$ cat src/rtl/suma_serial.sv
// Bit-serial reconstruction adder: A = B + RES (Sign=1) or B - RES (Sign=0), one bit per clock.
// Optional range-error flag enabled by defining SUMA_SERIAL_ERR_EN.
module suma_serial #(
  parameter int P = 4
) (
  input  logic         clk,
  input  logic         rst,
  input  logic         start,
  input  logic [P-1:0] B,
  input  logic [P-1:0] RES,
  input  logic         Sign,
  output logic [P-1:0] A,
  output logic         busy,
  output logic         done,
  output logic         err
);

  localparam int CW = (P > 1) ? $clog2(P) : 1;

  typedef enum logic [1:0] {IDLE, RUN, DONE} state_t;

  state_t         state_reg;
  logic [P-1:0]   sb_reg;
  logic [P-1:0]   sr_reg;
  logic [P-1:0]   a_reg;
  logic [CW-1:0]  cnt_reg;
  logic           sub_reg;
  logic           c_reg;
  logic           busy_reg;
  logic           done_reg;

  logic           y;
  logic           s;
  logic           c_next;
  logic           last;

  // Single full-adder slice; subtraction inverts RES and preloads carry with 1.
  assign y      = sr_reg[0] ^ sub_reg;
  assign s      = sb_reg[0] ^ y ^ c_reg;
  assign c_next = (sb_reg[0] & y) | (sb_reg[0] & c_reg) | (y & c_reg);
  assign last   = (cnt_reg == CW'(P - 1));

`ifdef SUMA_SERIAL_ERR_EN
  logic err_reg;
  assign err = err_reg;
`else
  assign err = 1'b0;
`endif

  always_ff @(posedge clk) begin
    if (rst) begin
      state_reg <= IDLE;
      sb_reg    <= '0;
      sr_reg    <= '0;
      a_reg     <= '0;
      cnt_reg   <= '0;
      sub_reg   <= 1'b0;
      c_reg     <= 1'b0;
      busy_reg  <= 1'b0;
      done_reg  <= 1'b0;
`ifdef SUMA_SERIAL_ERR_EN
      err_reg   <= 1'b0;
`endif
    end else begin
      case (state_reg)
        IDLE, DONE: begin
          done_reg <= 1'b0;
          if (start) begin
            sb_reg    <= B;
            sr_reg    <= RES;
            sub_reg   <= ~Sign;
            c_reg     <= ~Sign;
            cnt_reg   <= '0;
            a_reg     <= '0;
            busy_reg  <= 1'b1;
            state_reg <= RUN;
          end else begin
            state_reg <= IDLE;
          end
        end
        RUN: begin
          // LSB is produced first and walks down to bit 0 after P shifts.
          a_reg   <= {s, a_reg[P-1:1]};
          sb_reg  <= sb_reg >> 1;
          sr_reg  <= sr_reg >> 1;
          c_reg   <= c_next;
          cnt_reg <= cnt_reg + CW'(1);
          if (last) begin
            busy_reg  <= 1'b0;
            done_reg  <= 1'b1;
            state_reg <= DONE;
`ifdef SUMA_SERIAL_ERR_EN
            // Add: carry-out is overflow. Subtract: missing carry is a borrow.
            err_reg   <= c_next ^ sub_reg;
`endif
          end
        end
        default: begin
          state_reg <= IDLE;
          busy_reg  <= 1'b0;
          done_reg  <= 1'b0;
        end
      endcase
    end
  end

  assign A    = a_reg;
  assign busy = busy_reg;
  assign done = done_reg;

endmodule

$ cat config.mk
export PLATFORM = ihp-sg13g2
export DESIGN_NAME = suma_serial
export DESIGN_NICKNAME = d
export VERILOG_FILES = /design/src/rtl/suma_serial.sv
export SDC_FILE = /design/constraint.sdc
export NUM_CORES = 1
export LEC_CHECK = 0
export ABC_AREA = 1
export BUFFER_PORTS_ARGS = -buffer_cell sg13g2_buf_2
export CORE_AREA = 18 18 81 84
export DETAILED_ROUTE_END_ITERATION = 8
export DIE_AREA = 0 0 99 102
export GPL_TIMING_DRIVEN = 0
export PLACE_DENSITY_LB_ADDON = 0.2
export SYNTH_ARGS = -nofsm -noshare
export SYNTH_HDL_FRONTEND = slang
export SYNTH_SLANG_ARGS = --single-unit
$ cat constraint.sdc
create_clock -name clk -period 1.54 [get_ports clk]
set_input_delay 0.308 -clock clk [delete_from_list [all_inputs] [get_ports clk]]
set_output_delay 0.308 -clock clk [all_outputs]
set_load 0.01 [all_outputs]
==> reports/qor.yml, run 1 <==
status:
  status: "completed"
floorplanning:
  start_util: 0.419
  die-width_um: 99
  ios: 19
  die_area_um2: 10100
  taps: 0
  die-height_um: 102
  num_rows: 17
  coreArea_um2: 4010
drt:
  wl_metal2_mm: 1.54
  drtIter0Drc: 56
  dr.pass1.iters: 4
  metal3_length_mm: 1.28
  wl_per_cell_um: 19.2
  wl_metal4_um: 26
  vias: 766
  viasPerCell: 5.18
  drc_errors: 0
  antenna_left: 0
  routed_wirelength_mm: 2.85
timing:
  worst_pin_slew_ns: 0.200
  drv_fanout: 0
  slew_headroom: 0.920
  post-route-period-util: 0.774
  tns_ns: 0
  max_freq_mhz: 838
  setup_slack_ns: 0.347
  setup_violations: 0
  post-route-min-period_ns: 1.19
  report.final.slew_viol_count: 0
  hold_viol: 0
  rsz0062_at_grt: "false"
  fin_skew_ns: 0.00547
cts:
  cts_tree: "built"
  htreeDepth: 2
  postCtsSetupRepairBufs: 0
  clk_latency_ns: 0.20
  cts_buffers: 5
  clk_pin_slew_ns: 0.06
  root_buffer: "buf_2"
  cts_resized: 0
  cts.sinks: 20
  cts_buffer_depth: 2
  cts_hold_buf: 0
yosys:
  synth_area_leaders: "dfrbpq_1 (58%), nor2_1 (6.0%), nand2_1 (5.6%)"
  yosysTopAreaCell: "dfrbpq_1"
  syn_inst: 103
  ys_dominant_reg_cell: "dfrbpq_1"
  ys_warn_count: 1
  yosysMostFrequentCell: "dfrbpq_1"
  ys_seq_elements: 20
  ys_seq_area_frac: 0.583
  avgSynthCellArea_um2: 16.3
  synth_cell_types: 18
  synth_top_cell_area_share: 0.583
  synth_area_um2: 1680
  ys_top_cells_by_count: "dfrbpq_1 (20), nor2_1 (14), nand2_1 (13)"
setup_path:
  cp-end-kind: "flip-flop"
  crit_required_ns: 1.62
  cp.arrival_ns: 1.27
  cp_max_fo: 8
  worst-setup-path-type: "reg2reg"
  cp-start-kind: "flip-flop"
  rr_worst_depth: 10
global_routing:
  antenna_found_initial: 0
  grt_pass1_wl_mm: 4.74
  grt_pass1_vias: 824
  grt_max_degree: 9
  grt_overflow_total: 0
  grt_usage: 0.0445
place:
  gp_congestion: 0.473
  post_dp_cell_area_um2: 2000
  dp_hpwl_mm: 2.26
  io_buffers: 16
  dpl_worst_slack_ns: 0.209
  dp.cells: 143
cells_and_area:
  fin_cells: 148
  diodes: 0
  final_util: 0.510
  area_growth_syn_to_layout_pct: 21.7
  drive_gt1_frac: 0.203
  final_cell_area_um2: 2050
  fin_nets: 162
power:
  internal_power_mw: 0.839
  leakage_nw: 128
  p_sw_frac: 0.183
  combinationalPowerShare: 0.097
  p_per_area_nw_per_um2: 502
  power.net_switching_mw: 0.188
  clkPwrFrac: 0.172
  p_seq_frac: 0.731
  ir_drop_mv: 2.17
hold_path:
  hold_path.class: "in2reg"
  worstHoldPathCells: 2
job:
  cap_viol_max_count: 0
## placed cells by master, fill, tap and decap left out
master    count
a221oi_1      2
nor3_1        8
a22oi_1       5
nand3_1       3
tiehi        20
nor2_2        3
dfrbpq_1     20
inv_1         7
a21oi_1       8
nand2_1      13
inv_4         3
inv_2         1
nand2_2       1
nor2_1       14
o21ai_1      10
buf_1         7
buf_2        22
tielo         1
## metal layers
metal | track usage | share of wire | vias to the layer above
Metal1 | - | - | 431
Metal3 | 0.0713 | 0.45 | 4
Metal2 | 0.110 | 0.54 | 331
Metal5 | 0 | 0 | -
Metal4 | 0 | 0.0091 | 0
## power by group through the flow
stage / Clock [mW] / Sequential (mW) / Combinational [mW]
floorplan: 0 / 0.760 / 0.0658
global placement: 0 / 0.762 / 0.0933
detailed placement: 0 / 0.762 / 0.0995
CTS: 0.180 / 0.750 / 0.0999
global route: 0.202 / 0.751 / 0.115
finish: 0.177 / 0.750 / 0.0996
## stage by stage
stage | power (mW) | hold slack, ns
floorplan | 0.826 | 0.282
global placement | 0.855 | 0.280
detailed placement | 0.862 | 0.284
CTS | 1.03 | 0.239
global route | 1.07 | 0.229
finish | 1.03 | 0.244
## worst max-delay path: stages, from the launching register on
cell and delay (ns):
dfrbpq_1 0.22, inv_4 0.04, nand2_2 0.03, buf_1 0.19, inv_4 0.07, nor2_2 0.08, buf_1 0.20, inv_4 0.08
nor2_2 0.05, o21ai_1 0.06, o21ai_1 0.04
## final timing paths
check / startpoint / to / slack (ns)
worst min-delay path: rst / state_reg[0]$_SDFFE_PP0P_ / 0.24
worst min register to register: done$_SDFFE_PP0P_ / done$_SDFFE_PP0P_ / 0.30
worst max register to register: state_reg[0]$_SDFFE_PP0P_ / c_reg$_SDFFE_PP0P_ / 0.35
worst max-delay path: state_reg[0]$_SDFFE_PP0P_ / c_reg$_SDFFE_PP0P_ / 0.35
## area by class of cell
cell class              count  area, um2
plain buffers               3       23.6
clock buffers               5       45.4
fillers                   245       1960
inverters                  11       78.0
multi-input cells          67        586
flip-flops and latches     20        980
tie cells                  21        152
repair buffers             21        181
## kinds of logic (layout without fill, tap and decap cells)
family	count (synthesis)	in the layout	share of synthesized area
simple gates	42	42	0.202
compound gates	25	25	0.147
flops	20	20	0.583
buf+inv	14	40	0.0604
other cells	2	21	0.00863
No activity file was read; power rests on OpenSTA's default activity.
==> run 2: changes to the inputs <==
==> constraint.sdc (replaced) <==
create_clock -name clk -period 1 [get_ports clk]
set_input_delay 0.2 -clock clk [delete_from_list [all_inputs] [get_ports clk]]
set_output_delay 0.2 -clock clk [all_outputs]
set_load 0.01 [all_outputs]
==> run 2 against run 1 <==
Count of clock-buffer cells in the layout unchanged; register-to-register slack got worse by 0.25 ns; sequential share of layout area decreased by 2.4 points; die area unchanged; global-route usage about the same; cell area increased by 5.4%; total power increased by 57%; cell count increased by 6.8%; via count increased by 2.7%; combinational power increased by 85%; clock skew about the same; setup slack got worse by 0.25 ns; critical endpoint is now A[1]$_SDFFE_PP0P_.
==> reports/qor.yml, run 2 (same netlist as run 1, synthesis figures left out) <==
setup_path:
  slowest_delay_ns: 0.21  # was 0.22 ns
  cp.arrival_ns: 0.98  # was 1.27 ns
  path_delay_family: "buffers and inverters"  # unchanged
  path_cells: "inv_4 > nand2_2 > buf_8 > inv_4 > nor2_2 > buf_8 > buf_1 > a22oi_1 > nor2_1"  # was inv_4 > nand2_2 > buf_1 > inv_4 > nor2_2 > buf_1 > inv_4 > nor2_2 > o21ai_1 > o21ai_1
  ff2ff_setup_slack_ns: 0.09  # was 0.35 ns
  cp-start-kind: "flip-flop"  # unchanged
  cp-end-kind: "flip-flop"  # unchanged
  worst-setup-path-type: "reg2reg"  # unchanged
  crit_buf_inv: 5  # unchanged
  r2r_end: "A[1]$_SDFFE_PP0P_"  # was c_reg$_SDFFE_PP0P_
  rr_worst_depth: 9  # was 10
  worstReg2RegStart: "state_reg[0]$_SDFFE_PP0P_"  # unchanged
  slowest_stage: "dfrbpq_2"  # was dfrbpq_1
  cp_max_fo: 8  # unchanged
  crit_required_ns: 1.08  # was 1.62 ns
timing:
  whs_ns: 0.136  # was 0.244 ns
  slew_headroom: 0.927  # was 0.920
  setup_violations: 0  # unchanged
  fin_skew_ns: 0.00558  # was 0.00547 ns
  worst_pin_slew_ns: 0.183  # was 0.200 ns
  tns_ns: 0  # unchanged
  hold_viol: 0  # unchanged
  max_freq_mhz: 1100  # was 838 MHz
  setup_slack_ns: 0.0929  # was 0.347 ns
  post-route-period-util: 0.907  # was 0.774
  report.final.slew_viol_count: 0  # unchanged
  drv_fanout: 0  # unchanged
  post-route-min-period_ns: 0.907  # was 1.19 ns
  rsz0062_at_grt: "false"  # unchanged
global_routing:
  antenna_found_initial: 0  # unchanged
  grt_pass1_wl_mm: 4.77  # was 4.74 mm
  grt_overflow_total: 0  # unchanged
  grt_usage: 0.0448  # was 0.0445
  grt_max_degree: 9  # unchanged
  grt_pass1_vias: 830  # was 824
power:
  combinationalPowerShare: 0.114  # was 0.097
  p_per_area_nw_per_um2: 748  # was 502 nW/um2
  clkPwrFrac: 0.169  # was 0.172
  leakage_nw: 122  # was 128 nW
  internal_power_mw: 1.32  # was 0.839 mW
  p_total_mw: 1.61  # was 1.03 mW
  ir_drop_mv: 9.99  # was 2.17 mV
  power.net_switching_mw: 0.297  # was 0.188 mW
  p_sw_frac: 0.184  # was 0.183
  p_seq_frac: 0.717  # was 0.731
cts:
  cts_tree: "built"  # unchanged
  clk_latency_ns: 0.20  # about the same
  htreeDepth: 2  # unchanged
  root_buffer: "buf_2"  # unchanged
  clk_pin_slew_ns: 0.06  # about the same
  cts.sinks: 20  # unchanged
  cts_buffer_depth: 2  # unchanged
  cts_buffers: 5  # unchanged
  cts_hold_buf: 0  # unchanged
job:
  cap_viol_max_count: 0  # unchanged
floorplanning:
  die-height_um: 102  # unchanged
  coreArea_um2: 4010  # unchanged
  die-width_um: 99  # unchanged
  taps: 0  # unchanged
  num_rows: 17  # unchanged
  start_util: 0.419  # unchanged
  die_area_um2: 10100  # unchanged
  ios: 19  # unchanged
place:
  dp_hpwl_mm: 2.26  # unchanged
  dpl_worst_slack_ns: -0.223  # was 0.209 ns
  gp_congestion: 0.473  # unchanged
  io_buffers: 16  # unchanged
drt:
  dr.pass1.iters: 4  # unchanged
  viasPerCell: 4.98  # was 5.18
  vias: 787  # was 766
  drc_errors: 0  # unchanged
  antenna_left: 0  # unchanged
  routed_wirelength_mm: 2.92  # was 2.85 mm
  drtIter0Drc: 44  # was 56
  wl_per_cell_um: 18.4  # was 19.2 um
hold_path:
  worstHoldPathCells: 2  # unchanged
  whs_endpoint: "state_reg[0]$_SDFFE_PP0P_"  # unchanged
  hold_path.class: "in2reg"  # unchanged
  holdCritStartpoint: "rst"  # unchanged
cells_and_area:
  final_cell_mix: "buf_2 (24), tiehi (20), dfrbpq_1 (19)"  # was buf_2 (22), dfrbpq_1 (20), tiehi (20)
  fillers: 245  # unchanged
  drive_gt1_frac: 0.222  # was 0.203
  fin_nets: 172  # was 162
  diodes: 0  # unchanged
  area_growth_syn_to_layout_pct: 28.3  # was 21.7%
  mostFrequentLayoutCell: "buf_2"  # unchanged
  final_util: 0.538  # was 0.510
status:
  status: "completed"  # unchanged
run 2: changes by cell type in the layout (fill, tap and decap cells not counted):
| cell | previous run | this run |
|---|---|---|
| buf_8 | 0 | 2 |
| dfrbpq_2 | 0 | 1 |
| dfrbpq_1 | 20 | 19 |
| buf_2 | 22 | 24 |
| buf_1 | 7 | 13 |
run 2: timing repair:
item / CTS / global route
setup buffers: 0 / 10
endpoints found under the setup margin: 13 / 5
resized for setup: 6 / 2
endpoints found under the hold margin: 0 / 0
pin swaps: 0 / 2
run 2: metrics by stage:
step	cell area, um2	std cells
4_1_cts	2070	148
5_1_grt	2160	158
3_3_place_gp	1970	138
6_report	2160	158
3_5_place_dp	2000	143
2_1_floorplan	1820	122
run 2: final cells by class:
| type | instances | area, um2 | share of cell area |
|---|---|---|---|
| inverter | 11 | 78.0 | 0.0362 |
| timing repair buffer | 31 | 290 | 0.135 |
| buffer | 3 | 23.6 | 0.0109 |
| multi-input combinational | 67 | 586 | 0.272 |
| sequential | 20 | 982 | 0.455 |
| tie | 21 | 152 | 0.0706 |
| clock buffer | 5 | 45.4 | 0.0210 |
run 2: power by group through the flow:
stage	clock network, mW	registers (mW)	logic, mW
3_3_place_gp	0	1.17	0.144
4_1_cts	0.278	1.16	0.164
6_report	0.273	1.16	0.184
2_1_floorplan	0	1.17	0.101
3_5_place_dp	0	1.17	0.153
5_1_grt	0.311	1.16	0.208
run 2: worst max path at each step:
stage / start / endpoint / slack (ns) / depth (start not counted)
after floorplan: state_reg[0]$_SDFFE_PP0P_ / c_reg$_SDFFE_PP0P_ / 0.19 / 8
after global routing: state_reg[0]$_SDFFE_PP0P_ / c_reg$_SDFFE_PP0P_ / 0.02 / 10
after detailed placement: start / c_reg$_SDFFE_PP0P_ / -0.22 / 10
after CTS: state_reg[0]$_SDFFE_PP0P_ / A[3]$_SDFFE_PP0P_ / 0.02 / 6
final: state_reg[0]$_SDFFE_PP0P_ / A[1]$_SDFFE_PP0P_ / 0.09 / 9
after global placement: start / c_reg$_SDFFE_PP0P_ / 0.008 / 8
run 2: per-layer routing:
| metal | share of wire | routed length (um) | global-route usage |
|---|---|---|---|
| Metal2 | 0.56 | 1630 | 0.112 |
| Metal5 | 0 | 0 | 0 |
| Metal3 | 0.44 | 1290 | 0.0713 |
| Metal4 | 0 | 0 | 0 |
